<file path="config.mk">
export PLATFORM = ihp-sg13g2
export DESIGN_NAME = int_controller
export DESIGN_NICKNAME = d
export VERILOG_FILES = /design/src/rtl/int_controller.sv
export SDC_FILE = /design/constraint.sdc
export NUM_CORES = 1
export LEC_CHECK = 0
export BUFFER_PORTS_ARGS = -buffer_cell sg13g2_buf_2
export CELL_PAD_IN_SITES_DETAIL_PLACEMENT = 1
export CELL_PAD_IN_SITES_GLOBAL_PLACEMENT = 1
export CORE_MARGIN = 20
export CORE_UTILIZATION = 40
export DETAILED_ROUTE_END_ITERATION = 10
export PLACE_DENSITY = 0.73
export SYNTH_ARGS = -nofsm -noshare
export SYNTH_HDL_FRONTEND = slang
export SYNTH_SLANG_ARGS = --single-unit
</file>
<file path="constraint.sdc">
create_clock -name clk -period 1.5 [get_ports clk]
set_input_delay 0.3 -clock clk [delete_from_list [all_inputs] [get_ports clk]]
set_output_delay 0.3 -clock clk [all_outputs]
set_load 0.05 [all_outputs]
</file>
<file path="src/rtl/int_controller.sv">
// Prioritised, vectored interrupt controller: synchronises and edge-detects int_e lines,
// keeps pending/mask/in-service state and raises one registered request with a vector.
module int_controller #(
    parameter int               N_SRC       = 8,
    parameter int               SYNC_STAGES = 2,
    parameter int               VEC_W       = 16,
    parameter logic [VEC_W-1:0] VEC_BASE    = 16'h0010,
    parameter int               VEC_SHIFT   = 2
) (
    input  logic             clk,
    input  logic             reset,
    input  logic [N_SRC-1:0] int_e,
    output logic             irq_req,
    output logic [VEC_W-1:0] irq_vec,
    input  logic             irq_ack,
    input  logic             irq_ret,
    input  logic             cfg_we,
    input  logic [1:0]       cfg_addr,
    input  logic [7:0]       cfg_wdata,
    output logic [7:0]       cfg_rdata
);

    localparam int IDX_W = (N_SRC > 1) ? $clog2(N_SRC) : 1;

    localparam logic [1:0] ADDR_IMR  = 2'd0;
    localparam logic [1:0] ADDR_IPR  = 2'd1;
    localparam logic [1:0] ADDR_ISR  = 2'd2;
    localparam logic [1:0] ADDR_CTRL = 2'd3;

    typedef enum logic {
        ST_IDLE,
        ST_REQ
    } state_e;

    logic [N_SRC-1:0] sync_q [SYNC_STAGES];
    logic [N_SRC-1:0] sync_last_q;

    logic [N_SRC-1:0] ipr_q, ipr_d;
    logic [N_SRC-1:0] isr_q, isr_d;
    logic [N_SRC-1:0] imr_q, imr_d;
    logic             gie_q, gie_d;
    state_e           state_q, state_d;
    logic [IDX_W-1:0] idx_q, idx_d;
    logic [VEC_W-1:0] vec_q, vec_d;

    logic [N_SRC-1:0] sync_out;
    logic [N_SRC-1:0] edge_det;
    logic [N_SRC-1:0] w1c_mask;
    logic [N_SRC-1:0] eligible;
    logic [N_SRC-1:0] idx_mask;
    logic [N_SRC-1:0] ack_clr;
    logic [N_SRC-1:0] ack_set;
    logic [N_SRC-1:0] ret_clr;
    logic [IDX_W-1:0] win_idx;
    logic [IDX_W-1:0] svc_idx;
    logic             win_valid;
    logic             wr_imr, wr_ipr, wr_ctrl;

    // Index 0 is highest priority, so the lowest set bit wins.
    function automatic logic [IDX_W-1:0] lowest_idx(input logic [N_SRC-1:0] v);
        lowest_idx = '0;
        for (int i = N_SRC - 1; i >= 0; i--) begin
            if (v[i]) begin
                lowest_idx = IDX_W'(i);
            end
        end
    endfunction

    // Input synchroniser and rising-edge detector.
    // NOTE: sequential state uses non-blocking assignments so every flop samples pre-edge values.
    always_ff @(posedge clk) begin
        if (!reset) begin
            // NOTE: the synchroniser stages are reset too, so no stale level can fake an edge after reset.
            for (int s = 0; s < SYNC_STAGES; s++) begin
                sync_q[s] <= '0;
            end
            sync_last_q <= '0;
        end else begin
            sync_q[0] <= int_e;
            for (int s = 1; s < SYNC_STAGES; s++) begin
                sync_q[s] <= sync_q[s-1];
            end
            sync_last_q <= sync_out;
        end
    end

    assign sync_out = sync_q[SYNC_STAGES-1];
    assign edge_det = sync_out & ~sync_last_q;

    assign wr_imr   = cfg_we && (cfg_addr == ADDR_IMR);
    assign wr_ipr   = cfg_we && (cfg_addr == ADDR_IPR);
    assign wr_ctrl  = cfg_we && (cfg_addr == ADDR_CTRL);
    assign w1c_mask = wr_ipr ? cfg_wdata[N_SRC-1:0] : '0;

    // Arbitration sees only registered values, so a same-cycle cfg write takes effect next cycle.
    assign eligible  = ipr_q & imr_q & {N_SRC{gie_q}};
    assign win_idx   = lowest_idx(eligible);
    assign svc_idx   = lowest_idx(isr_q);
    assign win_valid = (|eligible) && ((isr_q == '0) || (win_idx < svc_idx));

    assign idx_mask  = N_SRC'(1) << idx_q;
    assign ret_clr   = irq_ret ? (isr_q & (~isr_q + N_SRC'(1))) : '0;

    // NOTE: every always_comb output gets a default first, so no path can infer a latch.
    always_comb begin
        state_d = state_q;
        idx_d   = idx_q;
        vec_d   = vec_q;
        ack_clr = '0;
        ack_set = '0;
        unique case (state_q)
            ST_IDLE: begin
                if (win_valid) begin
                    idx_d   = win_idx;
                    vec_d   = VEC_BASE + (VEC_W'(win_idx) << VEC_SHIFT);
                    state_d = ST_REQ;
                end
            end
            ST_REQ: begin
                // Acknowledge beats withdrawal; the vector stays frozen until one of them happens.
                if (irq_ack) begin
                    ack_clr = idx_mask;
                    ack_set = idx_mask;
                    state_d = ST_IDLE;
                end else if (((ipr_q & idx_mask) == '0) || ((imr_q & idx_mask) == '0) || !gie_q) begin
                    state_d = ST_IDLE;
                end
            end
            default: state_d = ST_IDLE;
        endcase
    end

    // A fresh edge re-sets a pending bit even when ack or W1C clears it in the same cycle.
    assign ipr_d = (ipr_q & ~w1c_mask & ~ack_clr) | edge_det;
    // Return retires the old highest-priority in-service bit before the new entry is recorded.
    assign isr_d = (isr_q & ~ret_clr) | ack_set;
    assign imr_d = wr_imr ? cfg_wdata[N_SRC-1:0] : imr_q;
    assign gie_d = wr_ctrl ? cfg_wdata[0] : gie_q;

    always_ff @(posedge clk) begin
        if (!reset) begin
            ipr_q   <= '0;
            isr_q   <= '0;
            imr_q   <= '0;
            gie_q   <= 1'b0;
            state_q <= ST_IDLE;
            idx_q   <= '0;
            vec_q   <= '0;
        end else begin
            ipr_q   <= ipr_d;
            isr_q   <= isr_d;
            imr_q   <= imr_d;
            gie_q   <= gie_d;
            state_q <= state_d;
            idx_q   <= idx_d;
            vec_q   <= vec_d;
        end
    end

    assign irq_req = (state_q == ST_REQ);
    assign irq_vec = vec_q;

    always_comb begin
        cfg_rdata = '0;
        unique case (cfg_addr)
            ADDR_IMR:  cfg_rdata[N_SRC-1:0] = imr_q;
            ADDR_IPR:  cfg_rdata[N_SRC-1:0] = ipr_q;
            ADDR_ISR:  cfg_rdata[N_SRC-1:0] = isr_q;
            ADDR_CTRL: cfg_rdata[0]         = gie_q;
            default:   cfg_rdata = '0;
        endcase
    end

endmodule

</file>
**After elaboration in Yosys (flattened, before gate mapping)**

Memories as Yosys holds them, arrays and structs flattened.
Index checks and enable logic that the tools add are counted.

- Equality and inequality tests: 3
- Divide/modulo/power cells: 0
- Shift operators: 1
- $mul: 0
- Add/sub/neg operators: 2
- Bitwise operators: 19
- Multiplexer cells: 30
- Reductions and logical operators: 14
- Order comparisons: 1

Operator list:

| kind | count |
|---|---|
| 8-bit bitwise AND | 9 |
| 3-bit 2-to-1 mux | 16 |
| 8-bit 2-to-1 mux | 6 |
| 8-bit inverter | 5 |
| 8-bit zero test | 3 |
| 7-bit one-hot mux with 3 select lines | 1 |
| 8-bit bitwise OR | 2 |
| 8-bit by 1-bit adder with 8-bit output, second input constant | 1 |
| 8-bit OR reduction | 1 |
| 1-bit by 3-bit left shift with 8-bit output, first input constant | 1 |
| 5-bit by 5-bit adder with 6-bit output, first input constant | 1 |
| 1-bit 2-to-1 mux | 5 |
| 2-bit equality test, second input constant | 2 |
| 1-bit logical AND | 4 |
| 1-bit one-hot mux with 4 select lines | 1 |
| 1-bit logical OR | 3 |
| 3-bit less-than comparator | 1 |
| 2-bit by 1-bit equality test with 1-bit output, second input constant | 1 |
| 2-bit zero test | 1 |
| 1-bit bitwise OR | 2 |
| 1-bit one-hot mux with 2 select lines | 1 |
| 2-bit AND reduction | 1 |
| 1-bit zero test | 1 |
| 1-bit inverter | 1 |

- Flip-flop bits (word level): 53
- Memory bits (read-only): 0
- Memories kept: 1
- Input bits: 23
- Logic and storage cells: 79
- Memory bits (writable): 16
- Latch bits: 0

Memories:

| memory | words | width | rd ports | clocked after Yosys merged registers in | write ports | line | text |
|---|---|---|---|---|---|---|---|
| sync_q | 2 | 8 | 2 | 0 | 2 | 35 | `logic [N_SRC-1:0] sync_q [SYNC_STAGES];` |

**Depth between registers and ports, before layout**

Gate-level depths: netlist of run 1.

- Depth in word-level cells: 15
- Gate-level depth with buffers: 6
- Gate-level depth less buffers: 6

**Worst setup path before layout of run 1**

No wires, ideal clock.

- Path kind: in2out
- From: input cfg_addr[1]
- To: output cfg_rdata[1]
- Slack: 0.045 ns
- Stages: 4
- Arrival: 1.155 ns
- Cell sequence: buf_1 > buf_1 > a21oi_1 > o21ai_1

- Longest elaborated chain between the ends: 2
- Elaborated cells between the ends (all ways): 4

RTL lines:

| item | line | text |
|---|---|---|
| start, declared | 18 | `input logic [1:0] cfg_addr,` |
| 2-bit equality test (tied with other cells) | 165 | `unique case (cfg_addr)` |
| 7-bit one-hot mux with 3 select lines * | 165 |  |
| end, declared | 20 | `output logic [7:0] cfg_rdata` |

Mark *: on every way between the ends. The rest lies on a longest branch, timed or not.

**Worst setup path after layout of run 1**

- From: register isr_q[4]
- To: register idx_q[1]

- Longest elaborated chain between the ends: 9
- Elaborated cells between the ends (all ways): 10

RTL lines:

| item | line | text |
|---|---|---|
| start, declared | 39 | `logic [N_SRC-1:0] isr_q, isr_d;` |
| start signal, assigned | 151 | `isr_q <= isr_d;` |
| 3-bit 2-to-1 mux (5 in a row) | 63 | `if (v[i]) begin` |
| 3-bit less-than comparator | 99 | `assign win_valid = (\|eligible) && ((isr_q == '0) \|\| (win_idx < svc_idx));` |
| 1-bit logical OR * | 99 |  |
| 1-bit logical AND * | 99 |  |
| 2-bit AND reduction (no line) * | -- |  |
| end signal, assigned | 155 | `idx_q <= idx_d;` |
| end, declared | 43 | `logic [IDX_W-1:0] idx_q, idx_d;` |

Marked as above.
A chain may end at the register's enable or synchronous reset.

==> results of run 1 <==
## power breakdown
group | switching, W | internal [W] | total (W)
clock | 0.000298 | 0.000225 | 0.000524
combinational | 0.000115 | 0.0000608 | 0.000176
sequential | 0.0000234 | 0.00199 | 0.00201
## layout make-up
type	count	area, um^2	area share [%]
clock buffer	9	131	2.21
clock inverter	2	10.9	0.184
multi-input combinational	206	2100	35.5
timing repair buffer	55	464	7.85
sequential	54	2650	44.7
inverter	16	87.1	1.47
tie	66	479	8.10
## how the worst max path moves through the flow
stage,start,endpoint
after global routing,cfg_addr[0],cfg_rdata[4]
after floorplan,cfg_addr[1],cfg_rdata[1]
after global placement,cfg_addr[0],cfg_rdata[1]
final,isr_q[4],idx_q[1]
after detailed placement,cfg_addr[0],cfg_rdata[4]
after CTS,cfg_addr[0],cfg_rdata[4]
## critical path, stage by stage (launching register included)
cell and delay [ns]:
dfrbpq_1 0.23, or2_1 0.14, o21ai_1 0.19, a221oi_1 0.13, or4_1 0.24, a21oi_2 0.12, mux2_1 0.18
## logic make-up after synthesis
family	after synthesis
AOI/OAI and AO/OA	60
muxes	12
buffers and inverters	41
DFF	54
and+or+nand+nor	134
other	2
## per-layer routing
layer   up-vias  global-route usage [%]  wire (um)
Metal5        -                       0         18
Metal4        4                       0        152
Metal3       37                    9.27       4100
Metal2     1016                    16.3       5930
Metal1     1203                       -          -
## state kept, by name (all words and copies together) (netlist names)
register and cells:
ipr_q 8, irq_req 1, sync_q 16, gie_q 1, sync_last_q 8, idx_q 3, isr_q 8, irq_vec 1
imr_q 8
## layout by cell type, fill, tap and decap left out, types with 5 or more instances in the layout
master and count:
tiehi 54, mux2_1 7, dfrbpq_1 54, nand3_1 8
a22oi_1 10, inv_1 18, mux4_1 5, nand2_1 29
and2_1 34, nor2_1 20, buf_1 19, nor3_1 5
tielo 12, buf_4 9, buf_2 36, o21ai_1 14
nor2b_1 12, a21oi_1 27, nand2b_1 13, a221oi_1 6
## per-stage QoR
stage | total power, W | instances
6_report | 0.00271 | 408
5_1_grt | 0.00281 | 408
4_1_cts | 0.00273 | 408
3_5_place_dp | 0.00221 | 397
3_3_place_gp | 0.00221 | 397
2_1_floorplan | 0.00216 | 367
## Yosys cell counts, types with 2 or more instances
master / n
o21ai_1: 14
dfrbpq_1: 54
nor3_2: 2
buf_1: 25
nand4_1: 2
nand3_1: 8
nand2b_1: 13
mux4_1: 5
nor3_1: 5
mux2_1: 7
or2_1: 2
a21o_1: 2
inv_1: 16
nor2_2: 2
and2_1: 34
nor2_1: 20
nand2_1: 29
nor2b_1: 12
a221oi_1: 6
a21oi_1: 27
a22oi_1: 10
==> out/qor.csv, run 1 <==
metric;value;unit
worstMarginPinSlew;0.381;ns
whs_path_depth;2;
fin_crit_sh;88.9;%
cts_hold_buf;0;
clockRootBuffer;buf_4;
core;0.0118;mm^2
setup_viol;0;
placementRows;28;
vias_per_cell;5.54;
synth_xor_area_share;0;%
fmax;750;MHz
nFillCells;845;
grt_max_degree;9;
min_to;sync_q[0][0];
dp_hpwl;8250;um
outcome;finished, final reports clean;
io_buffers;35;
antenna-diode-count;0;
tapCellCount;0;
dp_slack;0.179;ns
io-pin-count;48;
synth_seq_area_share;52.6;%
ys_types;29;
hold_ws;0.210;ns
ys_seq_elements;54;
maxSlewHeadroom;84.8;%
ant_nets;0;
synthSimpleGateAreaFrac;23.3;%
path_max_fanout;5;
wl;10200;um
yosysTopAreaCell;dfrbpq_1;
die-height;152;um
post-cts-setup-buffers;0;
fin_crit;1.33;ns
area_delta_synth_final;17.7;%
overflow;0;
required;1.62;ns
drtPass1Iterations;4;
yosysTopAreaCellShare;52.6;%
r2r_setup_slack;0.17;ns
final_util;50.0;%
grt_pass1_vias;2363;
worstReg2RegEnd;idx_q[1];
crit_arrival;1.46;ns
final_net_count;431;
hold_path_class;in2reg;
synth.area.mux_share;6.32;%
cts.sinks;54;
yosys_warnings;1;
ir_drop;4.18;mV
die_x;152;um
cts_buffers;9;
grtUsageTotal;6.19;%
remaining_drc_errors;0;
start_kind;flip-flop;
drt-wirelength-per-cell;25.0;um
path_clk_slew;0.05;ns
drv_fanout;0;
end_kind;flip-flop;
cts_tree;built;
grt_pass1_wl;16000;um
synth_compound_area_share;12.1;%
place_area;0.00577;mm^2
setup_slack;0.167;ns
initialDrtViolationCount;113;
finalInstanceArea;0.00591;mm^2
p_per_area;458;mW/mm^2
start_util;42.5;%
htree_levels;3;
clk_latency;0.24;ns
rsz0062_at_grt;no;
crit_type;reg2reg;
slew_violations;0;
drive_gt1_share;12.5;%
cts_resized;0;
synthTopCellsByArea;dfrbpq_1 53%, and2_1 6.1%, a21oi_1 4.9%, nand2_1 4.2%, mux4_1 3.8%;
synth_comb_area_leader;simple AND/OR/NAND/NOR gates;
r2r_cells;6;
die_area;0.0231;mm^2
max_cap_violations;0;
synth_area;0.00503;mm^2
antenna_found_initial;0;
finalWeightedCongestion;0.509;
hold_viol;0;
num_vias;2260;
hold_start;int_e[0];
fin_worst_skew;0.00182;ns
r2r-start;isr_q[4];
synth_ff_type;dfrbpq_1;
cts_buffer_depth;2;
syn_inst;303;
syn_avg_cell_area;16.6;um^2
finalSetupTns;0;ns
p_leak;349;nW
Power figures use the tool's default switching activity.
==> inputs of run 2 (changes only) <==
GPL_ROUTABILITY_DRIVEN = 0   (was unset)
clock period = 1.7 ns   (was 1.5 ns; I/O delays follow)
==> run 2 against run 1 <==
  * Non-clock buffer count down 3
  * Largest cell class unchanged
  * Critical path depth is the same
  * Setup slack improved by 0.16 ns
  * Final cell count decreased by 0.74%
  * Sequential share of layout area is 0.15 points higher
  * Die area is the same
  * Utilization down 0.17 points
  * Design area down 0.34%
==> out/qor.csv, run 2 (synthesis results as in run 1) <==
metric;value;unit
outcome;finished, final reports clean;
cts_resized;0;
io-pin-count;48;
path_max_fanout;7;
largest_reg_flops;16;
cts_buffers;9;
worstMarginPinSlew;0.367;ns
crit_arrival;1.03;ns
dp_hpwl;8270;um
wl_metal2;5810;um
dp_slack;0.326;ns
ant_nets;0;
cpMaxStageDelayCell;nor2_1;
initialDrtViolationCount;134;
drive_gt1_share;12.8;%
p_seq_share;73.8;%
grtUsageTotal;6.25;%
switching_power;0.000398;W
post-cts-setup-buffers;0;
fin_worst_skew;0.0139;ns
fin_cells;405;
critPathMostFrequentCell;buf_2;
cts_tree;built;
cts_hold_buf;0;
fmax;729;MHz
top_register;sync_q;
final_net_count;428;
die_x;152;um
wl;10300;um
num_vias;2251;
crit_path_max_incr_delay;0.23;ns
grt_max_degree;9;
crit_type;in2out;
maxSlewHeadroom;85.3;%
required;1.36;ns
setup_viol;0;
p_sw_share;16.6;%
clk_latency;0.25;ns
drv_fanout;0;
htree_levels;3;
ir_drop;2.79;mV
remaining_drc_errors;0;
overflow;0;
hold_path_class;in2reg;
cts_buffer_depth;2;
metal4_length;233;um
setup_slack;0.329;ns
p_per_area;408;mW/mm^2
die-height;152;um
r2r_setup_slack;0.39;ns
slew_violations;0;
worstPathCellList;buf_2, inv_1, nor2_1, nand2_1, o21ai_1, buf_2;
cp_num_buf_inv;3;
drtPass1Iterations;4;
vias_per_cell;5.56;
wl_metal3;4220;um
end_kind;output pin;
cp.depth;6;
r2r-start;isr_q[4];
hold_viol;0;
start_util;42.5;%
antenna_found_initial;0;
grt_pass1_wl;16000;um
die_area;0.0231;mm^2
intPower;0.00201;W
rsz0062_at_grt;no;
r2r_cells;6;
core;0.0118;mm^2
max_cap_violations;0;
regArea;0.00265;mm^2
start_kind;input pin;
fin_crit_sh;80.7;%
tapCellCount;0;
fin_crit;1.37;ns
drt-wirelength-per-cell;25.3;um
io_buffers;35;
antenna-diode-count;0;
grt_pass1_vias;2376;
finalSetupTns;0;ns
area_delta_synth_final;17.3;%
crit_family;simple AND/OR/NAND/NOR gates;
cts.sinks;54;
worstReg2RegEnd;irq_vec[4];
placementRows;28;
combPwrFrac;6.5;%
cp-startpoint;cfg_addr[0];
top_layer;Metal4;
p_clk_share;19.7;%
clockRootBuffer;buf_4;
p_leak;354;nW
final_util;49.8;%
multi_input_area;0.00210;mm^2
cp-endpoint;cfg_rdata[3];
final_cell_mix;54 x dfrbpq_1, 54 x tiehi, 37 x buf_2;
path_clk_slew;0.05;ns
nFillCells;832;
place_inst;394;
[run 2: cell count changes in the layout (fill, tap and decap cells not counted)]
cell	previous run	this run
buf_1	19	15
buf_2	36	37
[run 2: how the worst min path moves through the flow]
stage | start | slack (ns) | end | depth (start not counted)
finish | int_e[2] | 0.25 | sync_q[0][2] | 2
global placement | sync_q[0][0] | 0.25 | sync_q[0][8] | 1
CTS | int_e[7] | 0.24 | sync_q[0][7] | 2
floorplan | sync_q[0][2] | 0.25 | sync_q[0][10] | 1
global route | int_e[3] | 0.22 | sync_q[0][3] | 2
detailed placement | sync_q[0][4] | 0.25 | sync_q[0][12] | 1
[run 2: power by group through the flow]
| stage | sequential, W | combinational [W] | clock (W) |
|---|---|---|---|
| after floorplan | 0.00179 | 0.000115 | 0 |
| after global routing | 0.00177 | 0.000173 | 0.000539 |
| after CTS | 0.00177 | 0.000153 | 0.000498 |
| after detailed placement | 0.00180 | 0.000153 | 0 |
| final | 0.00177 | 0.000155 | 0.000475 |
| after global placement | 0.00180 | 0.000149 | 0 |
[run 2: routing by layer]
metal / up-vias / track usage [%]
Metal2: 1006 / 16.4
Metal4: 0 / 0
Metal1: 1198 / -
Metal5: - / 0
Metal3: 47 / 9.42
[run 2: cell type report]
cell class                 count  area share (%)
inverter                      16            1.48
sequential                    54            44.9
multi-input combinational    206            35.6
tie                           66            8.13
clock inverter                 2           0.185
clock buffer                   9            2.22
timing repair buffer          52            7.54
[run 2: per-stage QoR]
step	total power (W)	hold slack [ns]	instance area, um^2
6_report	0.00240	0.251	5890
5_1_grt	0.00249	0.223	5890
4_1_cts	0.00242	0.238	5890
3_5_place_dp	0.00195	0.253	5750
3_3_place_gp	0.00195	0.250	5750
2_1_floorplan	0.00190	0.249	5490
==> inputs of run 3 (changes only) <==
clock period = 1.3 ns   (was 1.7 ns; I/O delays follow)
==> run 3 against run 2 <==
  * Clock skew down 0.0049 ns
  * Die area unchanged
  * Via count up 1.6%
  * Utilization up 2.0 points
  * Hold slack worse by 0.075 ns
  * First-iteration DRC count down 42%
  * Wire length up 2.6%
  * Critical path depth unchanged
  * Combinational power up 43%
  * Total power up 31%
  * Setup slack worse by 0.30 ns
  * Non-clock buffer count up 24
  * Highest routed layer unchanged
==> out/qor.csv, run 3 (synthesis results as in run 1) <==
metric;value;unit
p_seq_share;73.5;%
fin_crit;1.27;ns
hold_start;int_e[7];
outcome;finished, final reports clean;
antenna_found_initial;0;
nFillCells;838;
grt_pass1_wl;16300;um
place_area;0.00588;mm^2
crit_arrival;1.39;ns
io-pin-count;48;
switching_power;0.000515;W
ant_nets;0;
p_clk_share;19.5;%
start_kind;flip-flop;
path_max_fanout;5;
final_common_cell;tiehi;
grt_max_degree;9;
finalSetupTns;0;ns
initialDrtViolationCount;78;
core;0.0118;mm^2
cts_buffers;9;
fin_cells;429;
setup_viol;0;
antenna-diode-count;0;
placementRows;28;
fin_worst_skew;0.00904;ns
clockRootBuffer;buf_4;
wl_metal3;4380;um
htree_levels;3;
hold_ws;0.176;ns
crit_type;reg2reg;
die_area;0.0231;mm^2
largest_reg_flops;16;
die-height;152;um
p_per_area;513;mW/mm^2
worstMarginPinSlew;0.399;ns
drt-wirelength-per-cell;24.6;um
worstPathCellList;a22oi_1, and2_2, a221oi_1, or4_1, a21oi_2, mux2_1;
rsz0062_at_grt;yes;
intPower;0.00264;W
top_register;sync_q;
grt_pass1_vias;2395;
max_cap_violations;0;
p_leak;339;nW
ir_drop;5.17;mV
required;1.42;ns
drv_fanout;0;
vias_per_cell;5.33;
r2r-start;imr_q[3];
fmax;786;MHz
end_kind;flip-flop;
hold_viol;0;
dp_hpwl;8560;um
drive_gt1_share;14.7;%
drtPass1Iterations;4;
cts_tree;built;
area_delta_synth_final;22.1;%
place_inst;407;
path_clk_slew;0.06;ns
die_x;152;um
p_total;0.00315;W
remaining_drc_errors;0;
fin_crit_sh;97.9;%
cts_hold_buf;0;
overflow;0;
hold_path_class;in2reg;
cts_buffer_depth;2;
tapCellCount;0;
crit_path_max_incr_delay;0.25;ns
io_buffers;35;
final_net_count;452;
start_util;42.5;%
clk_latency;0.24;ns
cpMaxStageDelayCell;or4_1;
finalInstanceArea;0.00614;mm^2
cts.sinks;54;
cp-startpoint;imr_q[3];
grtUsageTotal;6.29;%
wl_metal2;5900;um
combPwrFrac;7.0;%
metal4_length;254;um
final_cell_mix;54 x tiehi, 49 x dfrbpq_1, 36 x buf_2;
maxSlewHeadroom;84.1;%
slew_violations;0;
num_vias;2286;
p_sw_share;16.3;%
wl;10500;um
run 3: worst paths after layout:
| check | to | slack (ns) | cells after the start |
|---|---|---|---|
| setup / recovery | irq_vec[4] | 0.03 | 6 |
| hold / removal | sync_q[0][7] | 0.18 | 2 |
| setup reg to reg | irq_vec[4] | 0.03 | 6 |
| hold reg to reg | sync_q[0][15] | 0.27 | 1 |
run 3: critical path, delay by kind of cell (launching register included):
kind | cells | cell delay [ns]
DFF | 1 | 0.22
muxes | 1 | 0.18
and+or+nand+nor | 2 | 0.41
AOI/OAI and AO/OA | 3 | 0.35
run 3: metrics by stage:
step                util [%]  setup WS [ns]
global route            51.8        -0.0466
CTS                     50.9         0.0108
global placement        49.7         0.0279
finish                  51.8         0.0277
floorplan                  -         0.0144
detailed placement      49.7       -0.00667
run 3: power groups by stage:
stage / sequential, W / clock, W / combinational, W
2_1_floorplan: 0.00234 / 0 / 0.000153
3_3_place_gp: 0.00235 / 0 / 0.000211
3_5_place_dp: 0.00235 / 0 / 0.000214
4_1_cts: 0.00231 / 0.000640 / 0.000214
5_1_grt: 0.00232 / 0.000697 / 0.000245
6_report: 0.00232 / 0.000613 / 0.000222
run 3: layout make-up:
type | instances | area, um^2 | share of cell area (%)
sequential | 54 | 2650 | 43.3
clock inverter | 2 | 10.9 | 0.177
timing repair buffer | 76 | 671 | 10.9
clock buffer | 9 | 131 | 2.13
inverter | 16 | 87.1 | 1.42
multi-input combinational | 206 | 2100 | 34.3
tie | 66 | 479 | 7.81
run 3: per-layer routing:
metal	vias to the layer above	share of wire, %	track usage [%]
Metal4	0	2.4	0.0786
Metal1	1245	-	-
Metal3	38	42	9.64
Metal5	-	0	0
Metal2	1003	56	16.2
run 3: repair_timing:
item	4_1_cts	5_1_grt
pin swaps	2	7
setup buffers	1	11
setup endpoints to repair	4	6
resized for setup	1	11
